## src/rtl/tictactoe_pkg.sv

```systemverilog
// Shared TicTacToe types: command encoding, board geometry and the mouse hit-test helpers.
package tictactoe_pkg;

  localparam int unsigned NUM_SRC   = 4;
  localparam int unsigned COORD_W   = 10;
  localparam int unsigned HIT_W     = 11;

  localparam int unsigned SRC_ONOFF = 0;
  localparam int unsigned SRC_MOUSE = 1;
  localparam int unsigned SRC_LEFT  = 2;
  localparam int unsigned SRC_RIGHT = 3;

  localparam int unsigned GEO_BOARD_LEFT = 185;
  localparam int unsigned GEO_BOARD_TOP  = 140;
  localparam int unsigned GEO_CELL_W     = 84;
  localparam int unsigned GEO_BAR_W      = 9;

  localparam logic [3:0] CELL_MISS = 4'hF;

  typedef enum logic [1:0] {
    CMD_ONOFF = 2'd0,
    CMD_CLICK = 2'd1,
    CMD_LEFT  = 2'd2,
    CMD_RIGHT = 2'd3
  } cmd_type_e;

  // Index 0..2 of the cell span containing pos along one axis, 3 when on a bar or off-board.
  function automatic logic [1:0] axis_hit(input logic [COORD_W-1:0] pos,
                                          input logic [HIT_W-1:0]   origin,
                                          input logic [HIT_W-1:0]   span,
                                          input logic [HIT_W-1:0]   bar);
    logic [HIT_W-1:0] p;
    logic [HIT_W-1:0] lo;
    axis_hit = 2'd3;
    p = HIT_W'(pos);
    for (int c = 0; c < 3; c++) begin
      lo = origin + HIT_W'(c) * (span + bar);
      if (p >= lo && p <= lo + span) axis_hit = 2'(c);
    end
  endfunction

  function automatic logic [3:0] cell_index(input logic [1:0] row, input logic [1:0] col);
    if (row == 2'd3 || col == 2'd3) cell_index = CELL_MISS;
    else                            cell_index = 4'(row) * 4'd3 + 4'(col);
  endfunction

endpackage

```

## src/rtl/sync_debounce.sv

```systemverilog
// Per-source synchroniser, rising-edge detector and post-acceptance lockout counter.
module sync_debounce #(
  parameter int unsigned DEBOUNCE_CYCLES = 250000
) (
  input  logic clk,
  input  logic rst_n,
  input  logic raw,
  output logic accept_c
);

  localparam int unsigned CNT_W = (DEBOUNCE_CYCLES > 1) ? $clog2(DEBOUNCE_CYCLES) : 1;
  localparam logic [CNT_W-1:0] RELOAD = CNT_W'(DEBOUNCE_CYCLES - 1);

  logic             sync1;
  logic             sync2;
  logic             prev;
  logic [CNT_W-1:0] deb_q;
  logic [CNT_W-1:0] deb_d;

  assign accept_c = sync2 & ~prev & (deb_q == '0);

  always_comb begin
    deb_d = deb_q;
    if (accept_c)          deb_d = RELOAD;
    else if (deb_q != '0)  deb_d = deb_q - CNT_W'(1);
  end

  // Sync chain resets high so a level held across reset never looks like a press.
  always_ff @(posedge clk or negedge rst_n) begin
    if (!rst_n) begin
      sync1 <= 1'b1;
      sync2 <= 1'b1;
      prev  <= 1'b1;
      deb_q <= '0;
    end else begin
      sync1 <= raw;
      sync2 <= sync1;
      prev  <= sync2;
      deb_q <= deb_d;
    end
  end

endmodule

```

## src/rtl/input_event_arbiter.sv

```systemverilog
// Turns four raw player inputs into one-at-a-time game commands over a valid/ready handshake.
module input_event_arbiter
  import tictactoe_pkg::*;
#(
  parameter int unsigned DEBOUNCE_CYCLES = 250000,
  parameter int unsigned BOARD_LEFT      = GEO_BOARD_LEFT,
  parameter int unsigned BOARD_TOP       = GEO_BOARD_TOP,
  parameter int unsigned CELL_W          = GEO_CELL_W,
  parameter int unsigned BAR_W           = GEO_BAR_W
) (
  input  logic               clk,
  input  logic               rst_n,
  input  logic               Boton_onoff,
  input  logic               Boton_izquierda,
  input  logic               Boton_derecha,
  input  logic               mouseBotton,
  input  logic [COORD_W-1:0] mouseX,
  input  logic [COORD_W-1:0] mouseY,
  output logic               cmd_valid,
  input  logic               cmd_ready,
  output logic [1:0]         cmd_type,
  output logic [3:0]         cmd_cell,
  output logic               event_dropped
);

  typedef enum logic {ST_IDLE, ST_OFFER} state_e;

  logic [NUM_SRC-1:0] raw;
  logic [NUM_SRC-1:0] accept_c;
  logic [NUM_SRC-1:0] pend_q, pend_d, clr;
  logic [3:0]         hit_cell_c;
  logic [3:0]         mouse_cell_q, mouse_cell_d;
  state_e             state_q, state_d;
  cmd_type_e          type_q, type_d;
  logic [3:0]         cell_q, cell_d;
  logic               valid_q, valid_d;
  logic               drop_q, drop_d;

  assign raw = {Boton_derecha, Boton_izquierda, mouseBotton, Boton_onoff};

  for (genvar i = 0; i < NUM_SRC; i++) begin : g_src
    sync_debounce #(.DEBOUNCE_CYCLES(DEBOUNCE_CYCLES)) u_sync_debounce (
      .clk      (clk),
      .rst_n    (rst_n),
      .raw      (raw[i]),
      .accept_c (accept_c[i])
    );
  end

  assign hit_cell_c = cell_index(
    axis_hit(mouseY, HIT_W'(BOARD_TOP),  HIT_W'(CELL_W), HIT_W'(BAR_W)),
    axis_hit(mouseX, HIT_W'(BOARD_LEFT), HIT_W'(CELL_W), HIT_W'(BAR_W)));

  // Arbiter next state, pending bookkeeping and mouse-cell capture.
  always_comb begin
    state_d = state_q;
    type_d  = type_q;
    cell_d  = cell_q;
    valid_d = valid_q;
    clr     = '0;
    unique case (state_q)
      ST_IDLE: begin
        if (|pend_q) begin
          state_d = ST_OFFER;
          valid_d = 1'b1;
          cell_d  = CELL_MISS;
          if (pend_q[SRC_ONOFF]) begin
            type_d = CMD_ONOFF;
            clr[SRC_ONOFF] = 1'b1;
          end else if (pend_q[SRC_MOUSE]) begin
            type_d = CMD_CLICK;
            cell_d = mouse_cell_q;
            clr[SRC_MOUSE] = 1'b1;
          end else if (pend_q[SRC_LEFT]) begin
            type_d = CMD_LEFT;
            clr[SRC_LEFT] = 1'b1;
          end else begin
            type_d = CMD_RIGHT;
            clr[SRC_RIGHT] = 1'b1;
          end
        end
      end
      ST_OFFER: begin
        if (cmd_ready) begin
          state_d = ST_IDLE;
          valid_d = 1'b0;
        end
      end
      default: begin
        state_d = ST_IDLE;
        valid_d = 1'b0;
      end
    endcase
    // A same-cycle set beats the grant's clear.
    pend_d = (pend_q & ~clr) | accept_c;
    drop_d = |(accept_c & pend_q & ~clr);
    mouse_cell_d = mouse_cell_q;
    if (accept_c[SRC_MOUSE] && (!pend_q[SRC_MOUSE] || clr[SRC_MOUSE])) mouse_cell_d = hit_cell_c;
  end

  always_ff @(posedge clk or negedge rst_n) begin
    if (!rst_n) begin
      state_q      <= ST_IDLE;
      type_q       <= CMD_ONOFF;
      cell_q       <= CELL_MISS;
      valid_q      <= 1'b0;
      drop_q       <= 1'b0;
      pend_q       <= '0;
      mouse_cell_q <= CELL_MISS;
    end else begin
      state_q      <= state_d;
      type_q       <= type_d;
      cell_q       <= cell_d;
      valid_q      <= valid_d;
      drop_q       <= drop_d;
      pend_q       <= pend_d;
      mouse_cell_q <= mouse_cell_d;
    end
  end

  assign cmd_valid     = valid_q;
  assign cmd_type      = type_q;
  assign cmd_cell      = cell_q;
  assign event_dropped = drop_q;

endmodule

```

## config.mk

```make
export PLATFORM = ihp-sg13g2
export DESIGN_NAME = input_event_arbiter
export DESIGN_NICKNAME = d
export VERILOG_FILES = /design/src/rtl/tictactoe_pkg.sv /design/src/rtl/sync_debounce.sv /design/src/rtl/input_event_arbiter.sv
export SDC_FILE = /design/constraint.sdc
export NUM_CORES = 1
export LEC_CHECK = 0
export BUFFER_PORTS_ARGS = -buffer_cell sg13g2_buf_1
export CORE_UTILIZATION = 55
export CTS_CLUSTER_DIAMETER = 30
export DETAILED_ROUTE_END_ITERATION = 10
export PLACE_DENSITY = 0.84
export REMOVE_ABC_BUFFERS = 1
export SYNTH_ARGS = -nofsm -noshare
export SYNTH_HDL_FRONTEND = slang
export SYNTH_SLANG_ARGS = --single-unit
export TNS_END_PERCENT = 5
```

## constraint.sdc

```tcl
create_clock -name clk -period 3.5 [get_ports clk]
set_input_delay 0.175 -clock clk [delete_from_list [all_inputs] [get_ports clk]]
set_output_delay 0.175 -clock clk [all_outputs]
set_load 0.1 [all_outputs]
```

==> impl_metrics.ini, run 1 <==
[outcome]
run_status = complete, but fails checks
violations = max-fanout violations

[synthesis]
synth_cell_types = 31
netlist_instances = 456
syn_area_mm2 = 0.00849
ys_seq_area_share_pct = 58.3
yosys_warnings = 1
avgSynthCellArea_um2 = 18.6
ys_ff_latch = 101

[worst_setup_path]
required_ps = 3720
worstPathMaxFanout = 8
reg2reg_depth = 6
r2r_slack_ps = 1850
crit_path_start_kind = flop
end_kind = flop
arrival_ps = 1870
crit_type = flop to flop

[grt]
grt_use_metal4_pct = 0
metal2_usage_pct = 18.6
grt_usage_pct = 6.86
antenna_found_initial = 0
busiest_layer = Metal2
grt_max_degree = 17
first_global_vias = 3452
overflow = 0
grt_pass1_wl_um = 20600
metal3_usage_pct = 9.94

[drt]
drt_first_pass_iters = 4
detail_route.wl_per_cell_um = 23.0
vias = 3338
via_per_inst = 6.35
ant_nets = 0
drc = 0
routed_wirelength_um = 12100
drtIter0Drc = 240

[pwr]
p_leak_nw = 413
pwr-share-seq_pct = 67.3
power.switching_mw = 0.716
total_power_mw = 3.38
p_int_mw = 2.66
peakVddDrop_mv = 4.52
switching_share_pct = 21.2
clkPwrFrac_pct = 18.7
power.density_mw_per_mm2 = 364
p_comb_share_pct = 14.0

[clock_tree]
numCtsBuffers = 17
cts_setup_buffers = 0
clkSinkCount = 101
insertion_delay_ps = 350
path_clk_slew_ps = 40
htreeDepth = 4
cts_tree = done
clockRootBuffer = buf_4
clockBufferDepth = 2

[layout]
final_area_mm2 = 0.00928
multi_input_area_mm2 = 0.00333
drive_gt1_share_pct = 5.13
seqCellArea_mm2 = 0.00495
fillers = 724
syn_to_final_growth_pct = 9.31
fin_util_pct = 62.0
n_antenna_cell = 0
nets = 544

[placement]
detailed_place_hpwl_um = 9250
gp_congestion = 0.461
port-buffer-count = 34
dpl-instance-area_mm2 = 0.00875

[sta]
rsz0062_at_grt = no
fmax_mhz = 605
worstMarginPinSlew_ps = 424
period_share_pct = 47.2
fin_crit_ps = 1650
final_hold_viol_count = 0
drv_fanout = 1
setup_viol = 0
fin_skew_ps = 9.71
tns_ps = 0
slew-limit-headroom_pct = 83.1
final_max_slew_viol_count = 0
whs_ps = 62.9

[floorplan]
dieHeight_um = 159
nWellTaps = 0
ios = 35
start_util_pct = 56.7
num_rows = 32
fp.dieW_um = 159
core_area_mm2 = 0.0150
fp.dieArea_mm2 = 0.0254

[flow_run]
maxCapViolations = 0

[worst_hold_path]
hold_class = primary input to async pin
## cell families after synthesis
family | count (synthesis) | share of synthesized area, %
AOI/OAI and AO/OA | 59 | 6.77
xor gates and xnor gates | 42 | 7.18
buffers and inverters | 33 | 2.54
muxes | 7 | 1.50
DFF | 101 | 58.3
and+or+nand+nor | 214 | 23.8
## power by group through the flow
| stage | clock, mW | combinational (mW) | sequential (mW) |
|---|---|---|---|
| floorplan | 0 | 0.347 | 2.26 |
| global placement | 0 | 0.449 | 2.27 |
| detailed placement | 0 | 0.467 | 2.29 |
| CTS | 0.645 | 0.477 | 2.28 |
| global route | 0.693 | 0.529 | 2.31 |
| finish | 0.633 | 0.472 | 2.28 |
## per-layer routing
metal,routed length [µm],share of wire [%]
Metal2,6950,57
Metal3,4920,41
Metal4,229,1.9
Metal5,0,0
## cells in the mapped netlist
master / number / area share, %
a21o_1: 7 / 1.0
a21oi_1: 13 / 1.4
a221oi_1: 1 / 0.17
a22oi_1: 5 / 0.64
and2_1: 3 / 0.32
and3_1: 2 / 0.30
and4_1: 1 / 0.17
buf_1: 11 / 0.94
buf_2: 2 / 0.21
buf_4: 1 / 0.17
dfrbpq_1: 101 / 58
inv_1: 19 / 1.2
mux2_1: 7 / 1.5
nand2_1: 25 / 2.1
nand2b_1: 24 / 2.6
nand3_1: 11 / 1.2
nand3b_1: 2 / 0.30
nand4_1: 8 / 1.0
nor2_1: 50 / 4.3
nor2b_1: 14 / 1.5
nor3_1: 27 / 2.9
nor3_2: 4 / 0.77
nor4_1: 16 / 2.1
nor4_2: 5 / 1.3
o21ai_1: 33 / 3.5
or2_1: 10 / 1.1
or3_1: 6 / 0.90
or4_1: 5 / 0.85
or4_2: 1 / 0.19
xnor2_1: 10 / 1.7
xor2_1: 32 / 5.5
## cells in the final DEF, fill, tap and decap left out, drive strengths merged
cell	count
nor3	31
and2	3
a21oi	13
nor2	50
and3	2
xor2	32
dfrbpq	101
xnor2	10
and4	1
nand2b	24
nand4	8
a221oi	1
dlygate4sd3	5
o21ai	33
or3	6
nand3	11
a22oi	5
nand3b	2
inv	30
nor4	21
a21o	7
nand2	25
mux2	7
or2	10
buf	68
nor2b	14
or4	6
## area by class of cell
cell class,count,area share (%)
multi-input combinational,322,35.9
sequential,101,53.3
clock buffer,17,4.22
inverter,19,1.11
timing repair buffer,56,4.87
clock inverter,11,0.645
## sequential cells by signal, summed over array words and instances, names as in the netlist
| name | count |
|---|---|
| g_src.u_sync_debounce.deb_q | 72 |
| cmd_type | 2 |
| mouse_cell_q | 4 |
| g_src.u_sync_debounce.prev | 4 |
| cmd_valid | 1 |
| pend_q | 4 |
| g_src.u_sync_debounce.sync2 | 4 |
| state_q | 1 |
| cmd_cell | 4 |
| g_src.u_sync_debounce.sync1 | 4 |
| event_dropped | 1 |
## worst paths after layout
kind / start / endpoint
max reg2reg: g_src[2].u_sync_debounce.deb_q[8] / g_src[2].u_sync_debounce.deb_q[3]
min in group clk: g_src[0].u_sync_debounce.sync1 / g_src[0].u_sync_debounce.sync2
max in group asynchronous: rst_n / cmd_cell[0]
min: rst_n / g_src[3].u_sync_debounce.deb_q[6]
max: g_src[2].u_sync_debounce.deb_q[8] / g_src[2].u_sync_debounce.deb_q[3]
min reg2reg: g_src[0].u_sync_debounce.sync1 / g_src[0].u_sync_debounce.sync2
## stage by stage
step	setup WS (ps)	std cells
3_3_place_gp	1970	493
6_report	1850	526
5_1_grt	1680	526
2_1_floorplan	2150	442
3_5_place_dp	1880	493
4_1_cts	1860	526
## worst max-delay path, stage by stage, from the launching register on
cell and delay [ps]:
dfrbpq_1 220, nor4_1 190, nand4_1 280, nor3_2 260, nor2b_1 340, nor4_1 110
xor2_1 110
## what timing repair did
| action | in CTS | in global routing |
|---|---|---|
| gates resized for setup | 0 | 0 |
| hold endpoints to repair | 5 | 0 |
| hold buffers | 5 | 0 |
No activity file was read; power rests on OpenSTA's default activity.
==> inputs of run 2 (changes only) <==
--- a/config.mk
+++ b/config.mk
@@ -6,7 +6,7 @@
 export NUM_CORES = 1
 export LEC_CHECK = 0
 export BUFFER_PORTS_ARGS = -buffer_cell sg13g2_buf_1
-export CORE_UTILIZATION = 55
+export CORE_UTILIZATION = 53
 export CTS_CLUSTER_DIAMETER = 30
 export DETAILED_ROUTE_END_ITERATION = 10
 export PLACE_DENSITY = 0.84
==> constraint.sdc (replaced) <==
create_clock -name clk -period 1.5 [get_ports clk]
set_input_delay 0.075 -clock clk [delete_from_list [all_inputs] [get_ports clk]]
set_output_delay 0.075 -clock clk [all_outputs]
set_load 0.1 [all_outputs]
==> run 2 against run 1 <==
Effect of this change:
- the run still ends with max-fanout violations unresolved
- flip-flop and latch count unchanged
- utilization down 2.4 points
- clock-buffer cell count did not move
- cell count grew 2.3%
- die area up 2.9%
- routed wire length down 0.83%
- sequential share of layout area fell by 0.55 points
- critical path type unchanged
- critical endpoint is now g_src[2].u_sync_debounce.deb_q[17]
- largest cell class unchanged
==> impl_metrics.ini, run 2 (synthesis gave the netlist of run 1 again) <==
[floorplan]
nWellTaps = 0
ios = 35
start_util_pct = 53.9
fp.dieW_um = 162
core_area_mm2 = 0.0157
num_rows = 33
fp.dieArea_mm2 = 0.0261
dieHeight_um = 162

[worst_setup_path]
crit_start = g_src[2].u_sync_debounce.deb_q[8]
crit_slowest_cell = nand4_1
end_kind = flop
crit_type = flop to flop
required_ps = 1720
cpPeakStageDelay_ps = 280
critPathCapture = g_src[2].u_sync_debounce.deb_q[17]
arrival_ps = 1670
r2r-end = g_src[2].u_sync_debounce.deb_q[17]
crit_path_start_kind = flop
cp_cell_sequence = nor4_1 > nand4_1 > or2_1 > or3_1 > nor2_1 > mux2_1
r2r_slack_ps = 50
r2r_start = g_src[2].u_sync_debounce.deb_q[8]
worstPathMaxFanout = 5
reg2reg_depth = 6

[placement]
dpl.cell_count = 505
port-buffer-count = 34
gp_congestion = 0.458
detailed_place_hpwl_um = 9300
dpl-instance-area_mm2 = 0.00884

[sta]
drv_fanout = 1
slew-limit-headroom_pct = 82.5
fin_skew_ps = 3.04
rsz0062_at_grt = yes
fmax_mhz = 690
final_hold_viol_count = 0
setup_viol = 0
final_max_slew_viol_count = 0
fin_crit_ps = 1450
worstMarginPinSlew_ps = 439
period_share_pct = 96.6

[flow_run]
maxCapViolations = 0

[layout]
nets = 556
instances_no_fill = 538
final_common_cell = dfrbpq_1
n_antenna_cell = 0
layout_common_cells = dfrbpq_1, buf_1, nor2_1
final_area_mm2 = 0.00938
regMostFlops = g_src.u_sync_debounce.deb_q
largest_reg_flops = 72
syn_to_final_growth_pct = 10.4
drive_gt1_share_pct = 5.58
fin_util_pct = 59.6

[grt]
grt_pass1_wl_um = 20200
overflow = 0
grt_max_degree = 17
first_global_vias = 3443
antenna_found_initial = 0
grt_usage_pct = 6.56

[clock_tree]
numCtsBuffers = 17
clkSinkCount = 101
clockBufferDepth = 2
htreeDepth = 4
clockRootBuffer = buf_4
cts_setup_buffers = 0
cts_tree = done
insertion_delay_ps = 340
path_clk_slew_ps = 40

[drt]
drtIter0Drc = 192
routed_wirelength_um = 12000
drc = 0
detail_route.wl_per_cell_um = 22.3
ant_nets = 0
vias = 3341
drt_first_pass_iters = 4
via_per_inst = 6.21

[outcome]
run_status = complete, but fails checks
violations = max-fanout violations

[pwr]
power.density_mw_per_mm2 = 840
p_leak_nw = 453
total_power_mw = 7.88
peakVddDrop_mv = 11.1

[worst_hold_path]
worstHoldStart = mouseX[8]
hold_class = primary input to flop
## run 2: how the worst min path moves through the flow
stage,endpoint,depth (start not counted)
6_report,mouse_cell_q[2],5
5_1_grt,mouse_cell_q[3],5
4_1_cts,mouse_cell_q[2],5
3_5_place_dp,g_src[1].u_sync_debounce.sync2,0
3_3_place_gp,g_src[3].u_sync_debounce.sync2,0
2_1_floorplan,g_src[0].u_sync_debounce.sync1,1
## run 2: layer usage
layer / up-vias / share of wire, % / GRT usage (%) / wire [µm]
Metal5: - / 0 / 0 / 0
Metal1: 1808 / - / - / -
Metal2: 1479 / 60 / 18.0 / 7160
Metal4: 0 / 1.6 / 0 / 196
Metal3: 54 / 39 / 9.24 / 4640
## run 2: critical path, delay by kind of cell (launching register included)
kind,cells,cell delay (ps)
simple gates,5,960
flops,1,220
mux,1,170
## run 2: power by group
part | switching [mW] | internal [mW] | total (mW)
Sequential | 0.477 | 4.84 | 5.31
Combinational | 0.545 | 0.556 | 1.10
Clock | 0.635 | 0.827 | 1.46
Total | 1.66 | 6.22 | 7.88
## run 2: layout make-up
| type | count | area, µm² |
|---|---|---|
| inverters | 19 | 103 |
| clock inverters | 11 | 59.9 |
| flip-flops and latches | 101 | 4950 |
| fillers | 790 | 6370 |
| multi-input cells | 322 | 3340 |
| clock buffers | 17 | 392 |
| repair buffers | 68 | 541 |
## run 2: metrics by stage
stage               setup TNS (ps)  worst slack [ps]  hold slack [ps]
floorplan                        0               154              126
global route                 -89.5             -46.8              185
global placement                 0               130              185
finish                           0              50.7              166
CTS                              0              57.7              153
detailed placement               0              62.2              184
## run 2: repair_timing
item,4_1_cts,5_1_grt
hold buffers,5,0
gates resized for setup,0,3
hold endpoints to repair,6,0
setup endpoints to repair,0,18
==> inputs of run 3 (changes only) <==
--- a/config.mk
+++ b/config.mk
@@ -11,6 +11,7 @@
 export DETAILED_ROUTE_END_ITERATION = 10
 export PLACE_DENSITY = 0.84
 export REMOVE_ABC_BUFFERS = 1
+export SETUP_SLACK_MARGIN = 0.05
 export SYNTH_ARGS = -nofsm -noshare
 export SYNTH_HDL_FRONTEND = slang
 export SYNTH_SLANG_ARGS = --single-unit
==> constraint.sdc (replaced) <==
create_clock -name clk -period 1.5 [get_ports clk]
set_input_delay 0.075 -clock clk [delete_from_list [all_inputs] [get_ports clk]]
set_output_delay 0.075 -clock clk [all_outputs]
set_load 0.05 [all_outputs]
==> run 3 against run 2 <==
Effect of this change:
- combinational power down 4%
- setup slack gained 22 ps
- cell count rose by 0.37%
- highest routed layer unchanged
- the flow still finishes with violations (max-fanout violations)
- hold slack lost 0.59 ps
- clock skew barely moved
- via count rose by 0.84%
- non-clock buffer count rose by 2
- clock-buffer cell count did not move
- global-route usage stayed put
==> impl_metrics.ini, run 3 (synthesis gave the netlist of run 1 again) <==
[clock_tree]
insertion_delay_ps = 340
clockRootBuffer = buf_4
clockBufferDepth = 2
path_clk_slew_ps = 40
clkSinkCount = 101
numCtsBuffers = 17
cts_tree = done
htreeDepth = 4

[worst_setup_path]
worstPathMaxFanout = 6
r2r-end = g_src[2].u_sync_debounce.deb_q[11]
end_kind = flop
r2r_start = g_src[2].u_sync_debounce.deb_q[8]
reg2reg_depth = 8
required_ps = 1710
crit_path_start_kind = flop
critPathCapture = g_src[2].u_sync_debounce.deb_q[11]
crit_start = g_src[2].u_sync_debounce.deb_q[8]
arrival_ps = 1640
crit_type = flop to flop
r2r_slack_ps = 70

[sta]
slew-limit-headroom_pct = 88.6
drv_fanout = 1
fin_skew_ps = 2.80
final_hold_viol_count = 0
setup_ws_ps = 72.7
final_max_slew_viol_count = 0
setup_viol = 0
period_share_pct = 95.2
whs_ps = 165
worstMarginPinSlew_ps = 286
tns_ps = 0
fmax_mhz = 701
rsz0062_at_grt = yes
fin_crit_ps = 1430

[drt]
vias = 3369
via_per_inst = 6.24
drtIter0Drc = 221
drc = 0
drt_first_pass_iters = 4
routed_wirelength_um = 12100
detail_route.wl_per_cell_um = 22.3
ant_nets = 0

[floorplan]
start_util_pct = 53.9
ios = 35
dieHeight_um = 162
fp.dieW_um = 162
core_area_mm2 = 0.0157
num_rows = 33
fp.dieArea_mm2 = 0.0261
nWellTaps = 0

[pwr]
power.density_mw_per_mm2 = 833
peakVddDrop_mv = 11.7
p_leak_nw = 452
total_power_mw = 7.85

[layout]
syn_to_final_growth_pct = 11.0
nets = 558
layout_common_cells = dfrbpq_1, buf_1, nor2_1
largest_reg_flops = 72
regMostFlops = g_src.u_sync_debounce.deb_q
drive_gt1_share_pct = 7.04
n_antenna_cell = 0
final_common_cell = dfrbpq_1

[grt]
metal2_usage_pct = 18.0
busiest_layer = Metal2
grt_use_metal4_pct = 0
grt_pass1_wl_um = 20200
metal3_usage_pct = 9.24
grt_usage_pct = 6.56
antenna_found_initial = 0
first_global_vias = 3443
grt_max_degree = 17
overflow = 0

[flow_run]
maxCapViolations = 0

[placement]
gp_congestion = 0.458
port-buffer-count = 34
pre_cts_ws_ps = 62.2
detailed_place_hpwl_um = 9300

[worst_hold_path]
worstHoldStart = mouseX[8]
hold_class = primary input to flop

[outcome]
run_status = complete, but fails checks
violations = max-fanout violations
==> run 3: changes by cell type in the layout (fill, tap and decap cells not counted) <==
| cell | before | now |
|---|---|---|
| buf_2 | 1 | 3 |
| nor2_1 | 49 | 47 |
| nor2_2 | 1 | 3 |
| dfrbpq_1 | 101 | 100 |
| dfrbpq_2 | 0 | 1 |
| nor3_1 | 27 | 26 |
| nor3_2 | 4 | 5 |
| nor4_1 | 16 | 15 |
| nor4_2 | 5 | 6 |
| or2_1 | 10 | 9 |
| or2_2 | 0 | 1 |
==> run 3: metal layers <==
layer   routed length (µm)  share of wire [%]  vias to the layer above
Metal5                   0                  0                        -
Metal2                7200                 60                     1501
Metal4                 208                1.7                        0
Metal1                   -                  -                     1810
Metal3                4640                 38                       58
==> run 3: cell type report <==
type                    count  area, µm²
flip-flops and latches    101       4950
clock buffers              17        392
fillers                   781       6320
repair buffers             70        559
clock inverters            11       59.9
multi-input cells         322       3360
inverters                  19        103
==> run 3: critical path, stage by stage, from the launching register on <==
cell and delay, ps:
dfrbpq_1 220, nor4_1 180, nand4_1 160, buf_2 130, nor3_2 110, buf_1 170, or3_1 160, nor4_1 70
xor2_1 100
==> run 3: metrics by stage <==
step                      instance area (µm²)  instances  util, %
after detailed placement                 8840        505     56.1
after CTS                                9370        538     59.5
final                                    9430        540     59.9
after floorplan                          8380        442        -
after global routing                     9430        540     59.9
after global placement                   8840        505     56.1
==> run 3: how the worst min path moves through the flow <==
| stage | end | depth (start not counted) | slack (ps) |
|---|---|---|---|
| 6_report | mouse_cell_q[2] | 5 | 170 |
| 5_1_grt | mouse_cell_q[3] | 5 | 190 |
| 4_1_cts | mouse_cell_q[2] | 5 | 150 |
| 3_5_place_dp | g_src[1].u_sync_debounce.sync2 | 0 | 180 |
| 3_3_place_gp | g_src[3].u_sync_debounce.sync2 | 0 | 180 |
| 2_1_floorplan | g_src[0].u_sync_debounce.sync1 | 1 | 130 |
==> run 3: power by group <==
| part | switching [mW] | internal (mW) |
|---|---|---|
| Combinational | 0.504 | 0.560 |
| Sequential | 0.484 | 4.84 |
| Clock | 0.634 | 0.827 |
==> run 3: what timing repair did <==
| action | 4_1_cts | 5_1_grt |
|---|---|---|
| hold endpoints to repair | 6 | 0 |
| setup endpoints to repair | 0 | 37 |
| setup buffers | 0 | 2 |
| gates resized for setup | 0 | 10 |
| hold buffers | 5 | 0 |
